File: config.mk
export PLATFORM = ihp-sg13g2
export DESIGN_NAME = cpu_step_controller
export DESIGN_NICKNAME = d
export VERILOG_FILES = /design/src/rtl/cpu_step_controller.sv
export SDC_FILE = /design/constraint.sdc
export NUM_CORES = 1
export LEC_CHECK = 0
export ABC_CLOCK_PERIOD_IN_PS = 2200
export BUFFER_PORTS_ARGS = -buffer_cell sg13g2_buf_2
export CAP_MARGIN = 20
export CORE_MARGIN = 22
export CORE_UTILIZATION = 30
export CTS_CLUSTER_SIZE = 7
export DETAILED_ROUTE_END_ITERATION = 16
export PLACE_DENSITY_LB_ADDON = 0.05
export SETUP_SLACK_MARGIN = 0.05
export SLEW_MARGIN = 10
export SYNTH_ARGS = -nofsm -noshare
export SYNTH_HDL_FRONTEND = slang
export SYNTH_SLANG_ARGS = --single-unit
File: constraint.sdc
create_clock -name clk -period 2.2 [get_ports clk]
set_input_delay 0.33 -clock clk [delete_from_list [all_inputs] [get_ports clk]]
set_output_delay 0.33 -clock clk [all_outputs]
set_load 0.03 [all_outputs]
File: src/rtl/cpu_step_controller.sv
// CPU clock-enable sequencer: manual step, free-run, run-N cycles and run-to-breakpoint.
// cpuClkEn registered: step edge pulses next cycle, run edge pulses div+2 cycles later; no backpressure.
module cpu_step_controller #(
  parameter int PC_WIDTH    = 32,
  parameter int COUNT_WIDTH = 16,
  parameter int DIV_WIDTH   = 8
) (
  input  logic                   clk,
  input  logic                   rst,
  input  logic [1:0]             mode,
  input  logic                   stepBtn,
  input  logic                   runBtn,
  input  logic                   haltBtn,
  input  logic                   clearCount,
  input  logic [DIV_WIDTH-1:0]   div,
  input  logic [COUNT_WIDTH-1:0] stepCount,
  input  logic [PC_WIDTH-1:0]    breakpointPc,
  input  logic [PC_WIDTH-1:0]    pc,
  output logic                   cpuClkEn,
  output logic                   running,
  output logic                   hitBreakpoint,
  output logic [COUNT_WIDTH-1:0] cycleCount
);

  typedef enum logic [1:0] {IDLE = 2'd0, RUN = 2'd1, BREAK = 2'd2} state_t;

  localparam logic [1:0] MODE_MANUAL = 2'd0;
  localparam logic [1:0] MODE_RUNN   = 2'd2;
  localparam logic [1:0] MODE_BREAK  = 2'd3;

  state_t                 state, stateNext;
  logic [1:0]             runMode, runModeNext;
  logic [DIV_WIDTH-1:0]   prescaler, prescalerNext;
  logic [COUNT_WIDTH-1:0] remaining, remainingNext;
  logic                   firstTick, firstTickNext;
  logic                   pulseNext;

  // Detectors remember "was low"; clearing them on reset means a held button is not an edge.
  logic stepWasLow, runWasLow, haltWasLow;
  logic stepEdge, runEdge, haltEdge, runOk, tick;

  assign stepEdge = stepBtn & stepWasLow;
  assign runEdge  = runBtn  & runWasLow;
  assign haltEdge = haltBtn & haltWasLow;
  assign runOk    = runEdge && (mode != MODE_MANUAL) &&
                    !((mode == MODE_RUNN) && (stepCount == '0));
  // >= keeps the prescaler from running away if div is lowered mid-run.
  assign tick     = (prescaler >= div);

  always_comb begin
    stateNext     = state;
    runModeNext   = runMode;
    prescalerNext = prescaler;
    remainingNext = remaining;
    firstTickNext = firstTick;
    pulseNext     = 1'b0;
    case (state)
      RUN: begin
        if (haltEdge) begin
          stateNext = IDLE;
        end else if (tick) begin
          prescalerNext = '0;
          firstTickNext = 1'b0;
          pulseNext     = 1'b1;
          if (runMode == MODE_RUNN) begin
            remainingNext = remaining - COUNT_WIDTH'(1);
            if (remaining == COUNT_WIDTH'(1)) stateNext = IDLE;
          end else if ((runMode == MODE_BREAK) && !firstTick && (pc == breakpointPc)) begin
            pulseNext = 1'b0;
            stateNext = BREAK;
          end
        end else begin
          prescalerNext = prescaler + DIV_WIDTH'(1);
        end
      end
      default: begin
        if (runOk) begin
          stateNext     = RUN;
          runModeNext   = mode;
          remainingNext = stepCount;
          prescalerNext = '0;
          firstTickNext = 1'b1;
        end else if (stepEdge) begin
          pulseNext = 1'b1;
          stateNext = IDLE;
        end
      end
    endcase
  end

  always_ff @(posedge clk or negedge rst) begin
    if (!rst) begin
      state      <= IDLE;
      runMode    <= '0;
      prescaler  <= '0;
      remaining  <= '0;
      firstTick  <= 1'b0;
      stepWasLow <= 1'b0;
      runWasLow  <= 1'b0;
      haltWasLow <= 1'b0;
      cpuClkEn   <= 1'b0;
      cycleCount <= '0;
    end else begin
      state      <= stateNext;
      runMode    <= runModeNext;
      prescaler  <= prescalerNext;
      remaining  <= remainingNext;
      firstTick  <= firstTickNext;
      stepWasLow <= ~stepBtn;
      runWasLow  <= ~runBtn;
      haltWasLow <= ~haltBtn;
      cpuClkEn   <= pulseNext;
      if (clearCount) begin
        cycleCount <= '0;
      end else if (pulseNext) begin
        cycleCount <= cycleCount + COUNT_WIDTH'(1);
      end
    end
  end

  assign running       = (state == RUN);
  assign hitBreakpoint = (state == BREAK);

endmodule

==> results of run 1 <==
==> flip-flops by register name, indices dropped and copies added, names as in the netlist <==
signal,flops
cpuClkEn,1
stepWasLow,1
prescaler,8
runWasLow,1
cycleCount,16
runMode,2
firstTick,1
state,2
remaining,16
haltWasLow,1
==> layer usage <==
layer   part of all wire [%]  vias up  GRT usage (%)
Metal4                  0.27        0              0
Metal1                     -     1830              -
Metal2                    50     1572           14.4
Metal3                    50       18           11.4
Metal5                     0        -              0
==> worst max-delay path, cell delays in order, from the launching register on <==
cell	delay, ns
dfrbpq_1	0.22
inv_1	0.08
a221oi_1	0.16
a221oi_1	0.18
o21ai_1	0.14
a21o_1	0.17
nand4_1	0.36
nand2_1	0.10
buf_1	0.23
a21o_1	0.16
==> placed cells by master, fill, tap and decap left out, types with 14 or more instances in the layout <==
| cell type | n |
|---|---|
| buf_2 | 114 |
| buf_1 | 34 |
| nor3_1 | 17 |
| o21ai_1 | 47 |
| nand2_1 | 35 |
| nor4_1 | 14 |
| dfrbpq_1 | 49 |
| nor2b_1 | 16 |
| xnor2_1 | 31 |
| nand4_1 | 24 |
| nor2_1 | 40 |
| inv_1 | 27 |
==> power by group through the flow <==
| stage | clock [W] | combinational (W) | sequential [W] |
|---|---|---|---|
| after global routing | 0.000623 | 0.000294 | 0.00133 |
| after floorplan | 0 | 0.000143 | 0.00132 |
| after global placement | 0 | 0.000260 | 0.00133 |
| final | 0.000571 | 0.000264 | 0.00132 |
| after detailed placement | 0 | 0.000265 | 0.00133 |
| after CTS | 0.000586 | 0.000265 | 0.00132 |
==> final cells by class <==
class | instances | area (µm²)
Timing Repair Buffer | 148 | 1280
Sequential cell | 49 | 2400
Clock inverter | 7 | 38.1
Clock buffer | 9 | 212
Multi-Input combinational cell | 332 | 3390
Inverter | 20 | 109
Fill cell | 1315 | 12500
==> through the flow <==
step	hold slack (ns)	util (%)	total power [W]
floorplan	0.270	-	0.00147
global placement	0.291	36.0	0.00159
detailed placement	0.290	36.0	0.00160
CTS	0.259	37.3	0.00217
global route	0.264	37.3	0.00225
finish	0.269	37.3	0.00216
==> logic make-up after synthesis <==
kind of cell	count (synthesis)	synth area share, %
buffers and inverters	44	5.36
xor gates and xnor gates	34	8.06
and+or+nand+nor	198	29.3
muxes	10	2.96
DFF	49	39.2
AOI/OAI and AO/OA	90	15.1
==> path summary, 6_finish.rpt <==
kind	endpoint	cells after the start	slack, ns	start
max reg2reg	remaining[14]	9	0.28	prescaler[2]
min reg2reg	remaining[6]	2	0.30	remaining[6]
max in group asynchronous	cycleCount[6]	3	1.29	rst
min	runWasLow	2	0.27	runBtn
max	remaining[14]	9	0.28	prescaler[2]
min in group asynchronous	remaining[12]	1	0.39	rst
==> run_results.csv, run 1 <==
group,metric,value,unit
clock_tree,clkSinkCount,49,
synth,yosys_register_bits,49,
layout,final_area,7440,µm²
clock_tree,hold_buffers,0,
placed_design,placed_cells,549,
synth,yosys.cell_count.top_type,"dfrbpq_1",
power,leakage,809,nW
sta,tightestPinTransition,0.389,ns
synth,synth.distinct_cells,29,
sta,slew_headroom,84.5,%
setup_path,end_kind,"flip-flop",
grt,groute.usage.overall,6.40,%
synth,synth_largest_area_cell,"dfrbpq_1",
setup_path,critPathKind,"flip-flop to flip-flop",
layout,n_antenna_cell,0,
clock_tree,clockBufferDepth,2,
die,dieHeight,187,µm
power,power.density,290,nW/µm²
placed_design,dp_slack,0.108,ns
routing,vias,3420,
clock_tree,tritoncts,"done",
synth,yosysTopAreaCellShare,39.2,%
placed_design,placed_area,7190,µm²
grt,grt_pass1_vias,3696,
power,comb_power_share,12.2,%
routing,routed_via_density,6.05,
placed_design,dpl.hpwl,13.4,mm
grt,grt_pass1_wl,24.7,mm
clock_tree,cts_resized,0,
grt,grt_max_degree,9,
layout,nets,656,
synth,synth_fp_nets,521,
routing,antenna_left,0,
die,rows,37,
clock_tree,cts_root_buf,"buf_8",
clock_tree,clock_latency,0.18,ns
flow_run,maxCapViolations,0,
clock_tree,numCtsBuffers,9,
die,num_io_pins,115,
sta,finalMaxSlewViolations,0,
synth,syn_area,6120,µm²
placed_design,io_buffers,114,
synth,synth_cells,425,
sta,fmax,520,MHz
power,p_seq_share,61.3,%
synth,synth_commonest_cells,"49 x dfrbpq_1, 47 x o21ai_1, 40 x nor2_1",
routing,post-route-drc-count,0,
placed_design,gp_congestion,0.621,
power,power.internal,0.00172,W
routing,wl_metal4,45,µm
layout,syn_to_final_growth,21.4,%
die,core_area,19900,µm²
sta,worst_slack,0.276,ns
die,initial_utilization,30.7,%
synth,syn_area_per_cell,14.4,µm²
sta,fin_crit_sh,87.4,%
clock_tree,cts_max_level,3,
die,die_area,34900,µm²
clock_tree,clk_pin_slew,0.03,ns
setup_path,crit_path_start_kind,"flip-flop",
status,status,"finished clean",
routing,post_drt_wl_per_cell,29.2,µm
sta,grt_setup_unrepaired,"no",
power,p_sw_share,20.3,%
synth,synth_area_leaders,"dfrbpq_1 39%, xnor2_1 7.3%, o21ai_1 7.0%",
sta,setup-violations-final,0,
min_path,hold_path.class,"primary input to flip-flop",
synth,synth_warnings,1,
sta,finalCriticalPeriod,1.92,ns
sta,tns,0,ns
layout,stdcell_count,565,
routing,drt_wl_total,16.5,mm
routing,wl_metal3,8.18,mm
power,clock_power_share,26.5,%
clock_tree,post-cts-setup-buffers,0,
setup_path,critical_path_required,2.26,ns
grt,antenna_found_initial,0,
setup_path,crit_fanout,8,
synth,ys_seq_area_share,39.2,%
synth,synthFlopType,"dfrbpq_1",
routing,drtIter0Drc,135,
sta,drv_fanout,0,
setup_path,worst_ep_arrival_time,1.99,ns
grt,overflow,0,
power,ir_worst_vdd,3.80,mV
sta,clock_skew,0.00518,ns
power,p_switching,0.000437,W
die,n_tap_cell,0,
routing,wl_metal2,8.25,mm
sta,hold_viol,0,
layout,drive_above_1_share,21.9,%
die,chipWidth,187,µm
routing,drtPass1Iterations,4,
(Power assumes the default switching activity.)
==> inputs of run 2 (changes only) <==
--- a/config.mk
+++ b/config.mk
@@ -5,7 +5,7 @@
 export SDC_FILE = /design/constraint.sdc
 export NUM_CORES = 1
 export LEC_CHECK = 0
-export ABC_CLOCK_PERIOD_IN_PS = 2200
+export ABC_CLOCK_PERIOD_IN_PS = 1900
 export BUFFER_PORTS_ARGS = -buffer_cell sg13g2_buf_2
 export CAP_MARGIN = 20
 export CORE_MARGIN = 22
==> constraint.sdc (replaced) <==
create_clock -name clk -period 1.9 [get_ports clk]
set_input_delay 0.285 -clock clk [delete_from_list [all_inputs] [get_ports clk]]
set_output_delay 0.285 -clock clk [all_outputs]
set_load 0.03 [all_outputs]
==> run_results.csv, run 2 (synthesis results as in run 1) <==
group,metric,value,unit
layout,syn_to_final_growth,25.1,%
setup_path,worst_ep_arrival_time,1.74,ns
grt,grt_pass1_vias,3641,
die,chipWidth,187,µm
sta,fmax,596,MHz
routing,drtIter0Drc,133,
clock_tree,numCtsBuffers,9,
sta,fin_crit_sh,88.4,%
clock_tree,clk_pin_slew,0.03,ns
die,dieHeight,187,µm
sta,setup-violations-final,0,
setup_path,worstPathCellList,"buf_2 > nor4_1 > buf_2 > nand4_1 > a21oi_1 > nor2_1 > nor3_1 > a221oi_1 > buf_4 > nor4_1 > mux2_1",
clock_tree,hold_buffers,0,
setup_path,critical_path_required,1.96,ns
sta,grt_setup_unrepaired,"yes",
sta,clock_skew,0.00464,ns
clock_tree,clockBufferDepth,2,
grt,grt_max_degree,9,
sta,tns,0,ns
routing,antenna_left,0,
flow_run,maxCapViolations,0,
placed_design,io_buffers,114,
sta,finalCriticalPeriod,1.68,ns
routing,post-route-drc-count,0,
status,status,"finished clean",
clock_tree,clock_latency,0.18,ns
layout,top_regs,"cycleCount: 16 flops, remaining: 16 flops, prescaler: 8 flops",
routing,drt_wl_total,16.2,mm
routing,vias,3479,
power,report.power.total,0.00248,W
sta,finalMaxSlewViolations,0,
routing,wl_metal4,157,µm
die,num_io_pins,115,
setup_path,crit_path_start_kind,"primary input",
routing,wl_metal3,7.84,mm
setup_path,end_kind,"flip-flop",
clock_tree,tritoncts,"done",
clock_tree,cts_root_buf,"buf_8",
die,core_area,19900,µm²
layout,utilization,38.4,%
layout,fillers,1324,
clock_tree,clkSinkCount,49,
power,leakage,794,nW
routing,routed_via_density,5.97,
die,die_area,34900,µm²
routing,post_drt_wl_per_cell,27.8,µm
grt,groute.usage.overall,6.25,%
setup_path,path_delay_family,"simple AND/OR/NAND/NOR gates",
sta,slew_headroom,84.5,%
routing,wl_metal2,8.20,mm
sta,tightestPinTransition,0.388,ns
grt,overflow,0,
power,power.density,324,nW/µm²
layout,final_cell_mix,"119 x buf_2, 48 x dfrbpq_1, 47 x o21ai_1, 41 x buf_1, 40 x nor2_1",
placed_design,gp_congestion,0.613,
min_path,hold_path.class,"primary input to flip-flop",
die,initial_utilization,30.7,%
clock_tree,cts_max_level,3,
layout,n_antenna_cell,0,
die,rows,37,
power,ir_worst_vdd,4.07,mV
placed_design,dpl.hpwl,13.4,mm
layout,nets,674,
setup_path,crit_fanout,8,
routing,drtPass1Iterations,4,
grt,antenna_found_initial,0,
sta,drv_fanout,0,
setup_path,critPathKind,"primary input to flip-flop",
layout,layout_commonest_cell,"buf_2",
layout,drive_above_1_share,23.7,%
sta,hold_viol,0,
grt,grt_pass1_wl,24.5,mm
die,n_tap_cell,0,
setup_path,slowest_stage,"mux2_1",
setup_path,cp_num_buf_inv,3,
setup_path,cpPeakStageDelay,0.20,ns
run 2: cell types whose count changed in the layout (fill, tap and decap cells not counted):
cell,before,now
buf_1,34,41
buf_2,114,119
buf_4,0,4
buf_8,9,11
dfrbpq_1,49,48
dfrbpq_2,0,1
nor4_1,14,12
nor4_2,0,2
run 2: area by class of cell:
class,instances,area [µm²],area share (%)
clock inverter,7,38.1,0.497
sequential,49,2400,31.4
multi-input combinational,332,3420,44.6
timing repair buffer,166,1480,19.4
inverter,20,109,1.42
clock buffer,9,212,2.77
run 2: final timing paths:
path	depth (start not counted)	startpoint	slack [ns]	endpoint
setup reg to reg	11	prescaler[2]	0.24	remaining[8]
hold / removal	2	runBtn	0.23	runWasLow
hold reg to reg	2	remaining[6]	0.30	remaining[6]
min in group asynchronous	1	rst	0.35	cycleCount[1]
setup / recovery	11	stepCount[7]	0.22	cycleCount[12]
max in group asynchronous	3	rst	1.06	remaining[12]
run 2: metrics by stage:
step,hold WS [ns],std cells,instance area (µm²),setup slack (ns)
after CTS,0.219,580,7610,0.119
final,0.228,583,7660,0.221
after detailed placement,0.288,564,7360,-0.0698
after global routing,0.216,583,7660,0.0276
after global placement,0.289,564,7360,-0.0915
after floorplan,0.270,425,6120,0.243
run 2: metal layers:
metal	part of all wire [%]	track usage, %	up-vias
Metal1	-	-	1859
Metal2	51	14.2	1578
Metal3	48	11.1	38
Metal4	0.97	0	4
Metal5	0.099	0	-
run 2: timing repair:
item / 4_1_cts / 5_1_grt
setup buffers: 0 / 3
gates resized for setup: 0 / 4
endpoints found under the hold margin: 0 / 0
setup endpoints to repair: 0 / 23
run 2: power breakdown:
group	total (W)	internal (W)	switching, W
registers	0.00153	0.00148	0.0000480
clock network	0.000642	0.000360	0.000281
logic	0.000311	0.000154	0.000157
==> inputs of run 3 (changes only) <==
--- a/config.mk
+++ b/config.mk
@@ -5,13 +5,14 @@
 export SDC_FILE = /design/constraint.sdc
 export NUM_CORES = 1
 export LEC_CHECK = 0
+export ABC_AREA = 1
 export ABC_CLOCK_PERIOD_IN_PS = 1900
-export BUFFER_PORTS_ARGS = -buffer_cell sg13g2_buf_2
 export CAP_MARGIN = 20
 export CORE_MARGIN = 22
 export CORE_UTILIZATION = 30
 export CTS_CLUSTER_SIZE = 7
 export DETAILED_ROUTE_END_ITERATION = 16
+export DONT_BUFFER_PORTS = 1
 export PLACE_DENSITY_LB_ADDON = 0.05
 export SETUP_SLACK_MARGIN = 0.05
 export SLEW_MARGIN = 10
==> run_results.csv, run 3 <==
group,metric,value,unit
status,status,"finished clean",
setup_path,critPathKind,"flip-flop to flip-flop",
placed_design,placed_area,6440,µm²
sta,finalCriticalPeriod,1.56,ns
routing,vias,3233,
die,n_tap_cell,0,
setup_path,slowest_stage,"nor2_1",
synth,yosys_register_bits,49,
clock_tree,cts_root_buf,"buf_8",
routing,drt_wl_total,15.3,mm
layout,stdcell_count,550,
layout,top_regs,"cycleCount: 16 flops, remaining: 16 flops, prescaler: 8 flops",
sta,setup-violations-final,0,
routing,wl_metal4,186,µm
routing,wl_metal2,8.37,mm
layout,utilization,32.2,%
power,p_seq_share,51.9,%
sta,tightestPinTransition,0.346,ns
routing,drtIter0Drc,110,
placed_design,gp_congestion,0.561,
power,leakage,890,nW
grt,overflow,0,
sta,finalMaxSlewViolations,0,
setup_path,crit_path_start_kind,"flip-flop",
min_path,hold_depth,1,
sta,grt_setup_unrepaired,"no",
routing,routed_via_density,5.88,
routing,wl_metal3,6.78,mm
die,initial_utilization,30.5,%
layout,final_cell_mix,"136 x nand2_1, 73 x inv_1, 59 x nor2_1, 49 x dfrbpq_1, 37 x nand4_1",
synth,synth_warnings,1,
routing,post-route-drc-count,0,
power,clock_power_share,18.4,%
clock_tree,hold_buffers,0,
sta,drv_fanout,0,
setup_path,worstPathCellList,"inv_1 > nor2_1 > nor2_1 > nand2_1 > nand2_1 > nand2_1 > nand2_1 > nand2_1 > nand2_1 > nand2_1 > nand2_1 > nand2_1 > buf_1 > nor2_1 > inv_1 > o21ai_1",
grt,grt_pass1_wl,23.2,mm
power,power.internal,0.00249,W
die,dieHeight,190,µm
setup_path,cp_num_buf_inv,3,
layout,drive_above_1_share,4.36,%
min_path,holdPathEnd,"stepWasLow",
setup_path,crit_fanout,8,
routing,post_drt_wl_per_cell,27.9,µm
setup_path,critical_path_required,1.94,ns
power,comb_power_share,29.7,%
layout,n_antenna_cell,0,
placed_design,placed_cells,531,
synth,synth.distinct_cells,23,
clock_tree,tritoncts,"done",
routing,antenna_left,0,
clock_tree,cts_max_level,3,
synth,yosysTopAreaCellShare,37.7,%
sta,clock_skew,0.00492,ns
synth,synth_largest_area_cell,"dfrbpq_1",
layout,fillers,1471,
power,p_switching,0.00111,W
layout,multi_input_area,3420,µm²
synth,synth_area_leaders,"dfrbpq_1 38%, nand2_1 16%, nor2_1 6.7%",
clock_tree,clock_latency,0.18,ns
clock_tree,clockBufferDepth,2,
clock_tree,clk_pin_slew,0.03,ns
synth,synth_fp_nets,613,
sta,fin_crit_sh,82.1,%
die,chipWidth,190,µm
grt,groute.usage.overall,5.73,%
setup_path,cpPeakStageDelay,0.19,ns
sta,tns,0,ns
power,power.density,536,nW/µm²
setup_path,end_kind,"flip-flop",
die,rows,38,
setup_path,path_delay_family,"simple AND/OR/NAND/NOR gates",
sta,hold_viol,0,
clock_tree,clkSinkCount,49,
layout,layout_commonest_cell,"nand2_1",
min_path,hold_start,"stepBtn",
synth,synth_cells,517,
power,report.power.total,0.00360,W
die,num_io_pins,115,
setup_path,r2r_end,"prescaler[2]",
synth,yosys.cell_count.top_type,"nand2_1",
setup_path,cpMostUsedCell,"nand2_1",
sta,slew_headroom,86.2,%
routing,drtPass1Iterations,4,
grt,grt_max_degree,50,
setup_path,worst_ep_arrival_time,1.60,ns
placed_design,dpl.hpwl,12.3,mm
placed_design,io_buffers,0,
synth,synthFlopType,"dfrbpq_1",
die,die_area,36000,µm²
power,p_sw_share,30.9,%
clock_tree,numCtsBuffers,9,
synth,ys_seq_area_share,37.7,%
synth,synth_commonest_cells,"136 x nand2_1, 66 x inv_1, 59 x nor2_1",
routing,top_layer_used,"Metal4",
min_path,hold_path.class,"primary input to flip-flop",
flow_run,maxCapViolations,0,
setup_path,reg2reg_from,"prescaler[2]",
setup_path,ff2ff_setup_slack,0.34,ns
grt,antenna_found_initial,0,
grt,grt_pass1_vias,3311,
layout,final_area,6720,µm²
sta,fmax,641,MHz
setup_path,rr_worst_depth,16,
die,core_area,20900,µm²
power,ir_worst_vdd,13.2,mV
layout,syn_to_final_growth,5.59,%
layout,seq_area,2400,µm²
synth,syn_area_per_cell,12.3,µm²
synth,syn_area,6360,µm²
layout,nets,641,
## run 3: worst register-to-register path: stages, from the launching register on
cell	delay, ns
dfrbpq_1	0.17
inv_1	0.08
nor2_1	0.05
nor2_1	0.07
nand2_1	0.05
nand2_1	0.04
nand2_1	0.05
nand2_1	0.04
nand2_1	0.07
nand2_1	0.06
nand2_1	0.07
nand2_1	0.04
nand2_1	0.06
buf_1	0.17
nor2_1	0.19
inv_1	0.11
o21ai_1	0.11
## run 3: cells by family after synthesis
family | after synthesis | synth area share [%]
buf+inv | 87 | 8.56
flops | 49 | 37.7
compound gates | 45 | 6.89
xor+xnor | 33 | 7.53
simple gates | 303 | 39.3
## run 3: final cells by class
type / count / share of cell area [%]
multi-input combinational: 381 / 50.9
sequential: 49 / 35.7
inverter: 66 / 5.35
timing repair buffer: 38 / 4.32
clock buffer: 9 / 3.16
clock inverter: 7 / 0.567
## run 3: worst max path at each step
stage	start	end	slack, ns	cells after the start
final	prescaler[2]	prescaler[2]	0.34	16
after global routing	prescaler[0]	prescaler[2]	0.11	16
after CTS	runMode[0]	cycleCount[1]	0.26	12
after detailed placement	stepCount[10]	cycleCount[0]	0.19	13
after global placement	pc[26]	cycleCount[1]	0.21	12
after floorplan	cycleCount[0]	cycleCount[15]	0.52	10
## run 3: routing by layer
metal,track usage (%),up-vias
Metal5,0,-
Metal2,14.5,1431
Metal3,9.01,32
Metal1,-,1770
Metal4,0,0
## run 3: through the flow
| step | worst slack, ns | hold slack (ns) |
|---|---|---|
| after global routing | 0.112 | 0.135 |
| after CTS | 0.261 | 0.140 |
| after floorplan | 0.521 | 0.266 |
| after detailed placement | 0.187 | 0.281 |
| final | 0.340 | 0.154 |
| after global placement | 0.208 | 0.276 |
## run 3: power groups by stage
stage	clock network, W	logic [W]	registers, W
CTS	0.000690	0.00108	0.00187
global placement	0	0.00107	0.00189
detailed placement	0	0.00107	0.00188
global route	0.000725	0.00123	0.00189
finish	0.000663	0.00107	0.00187
floorplan	0	0.000801	0.00185
## run 3: timing repair
item	CTS	global route
setup buffers	0	3
setup endpoints to repair	0	10
gates resized for setup	0	0
endpoints found under the hold margin	0	0
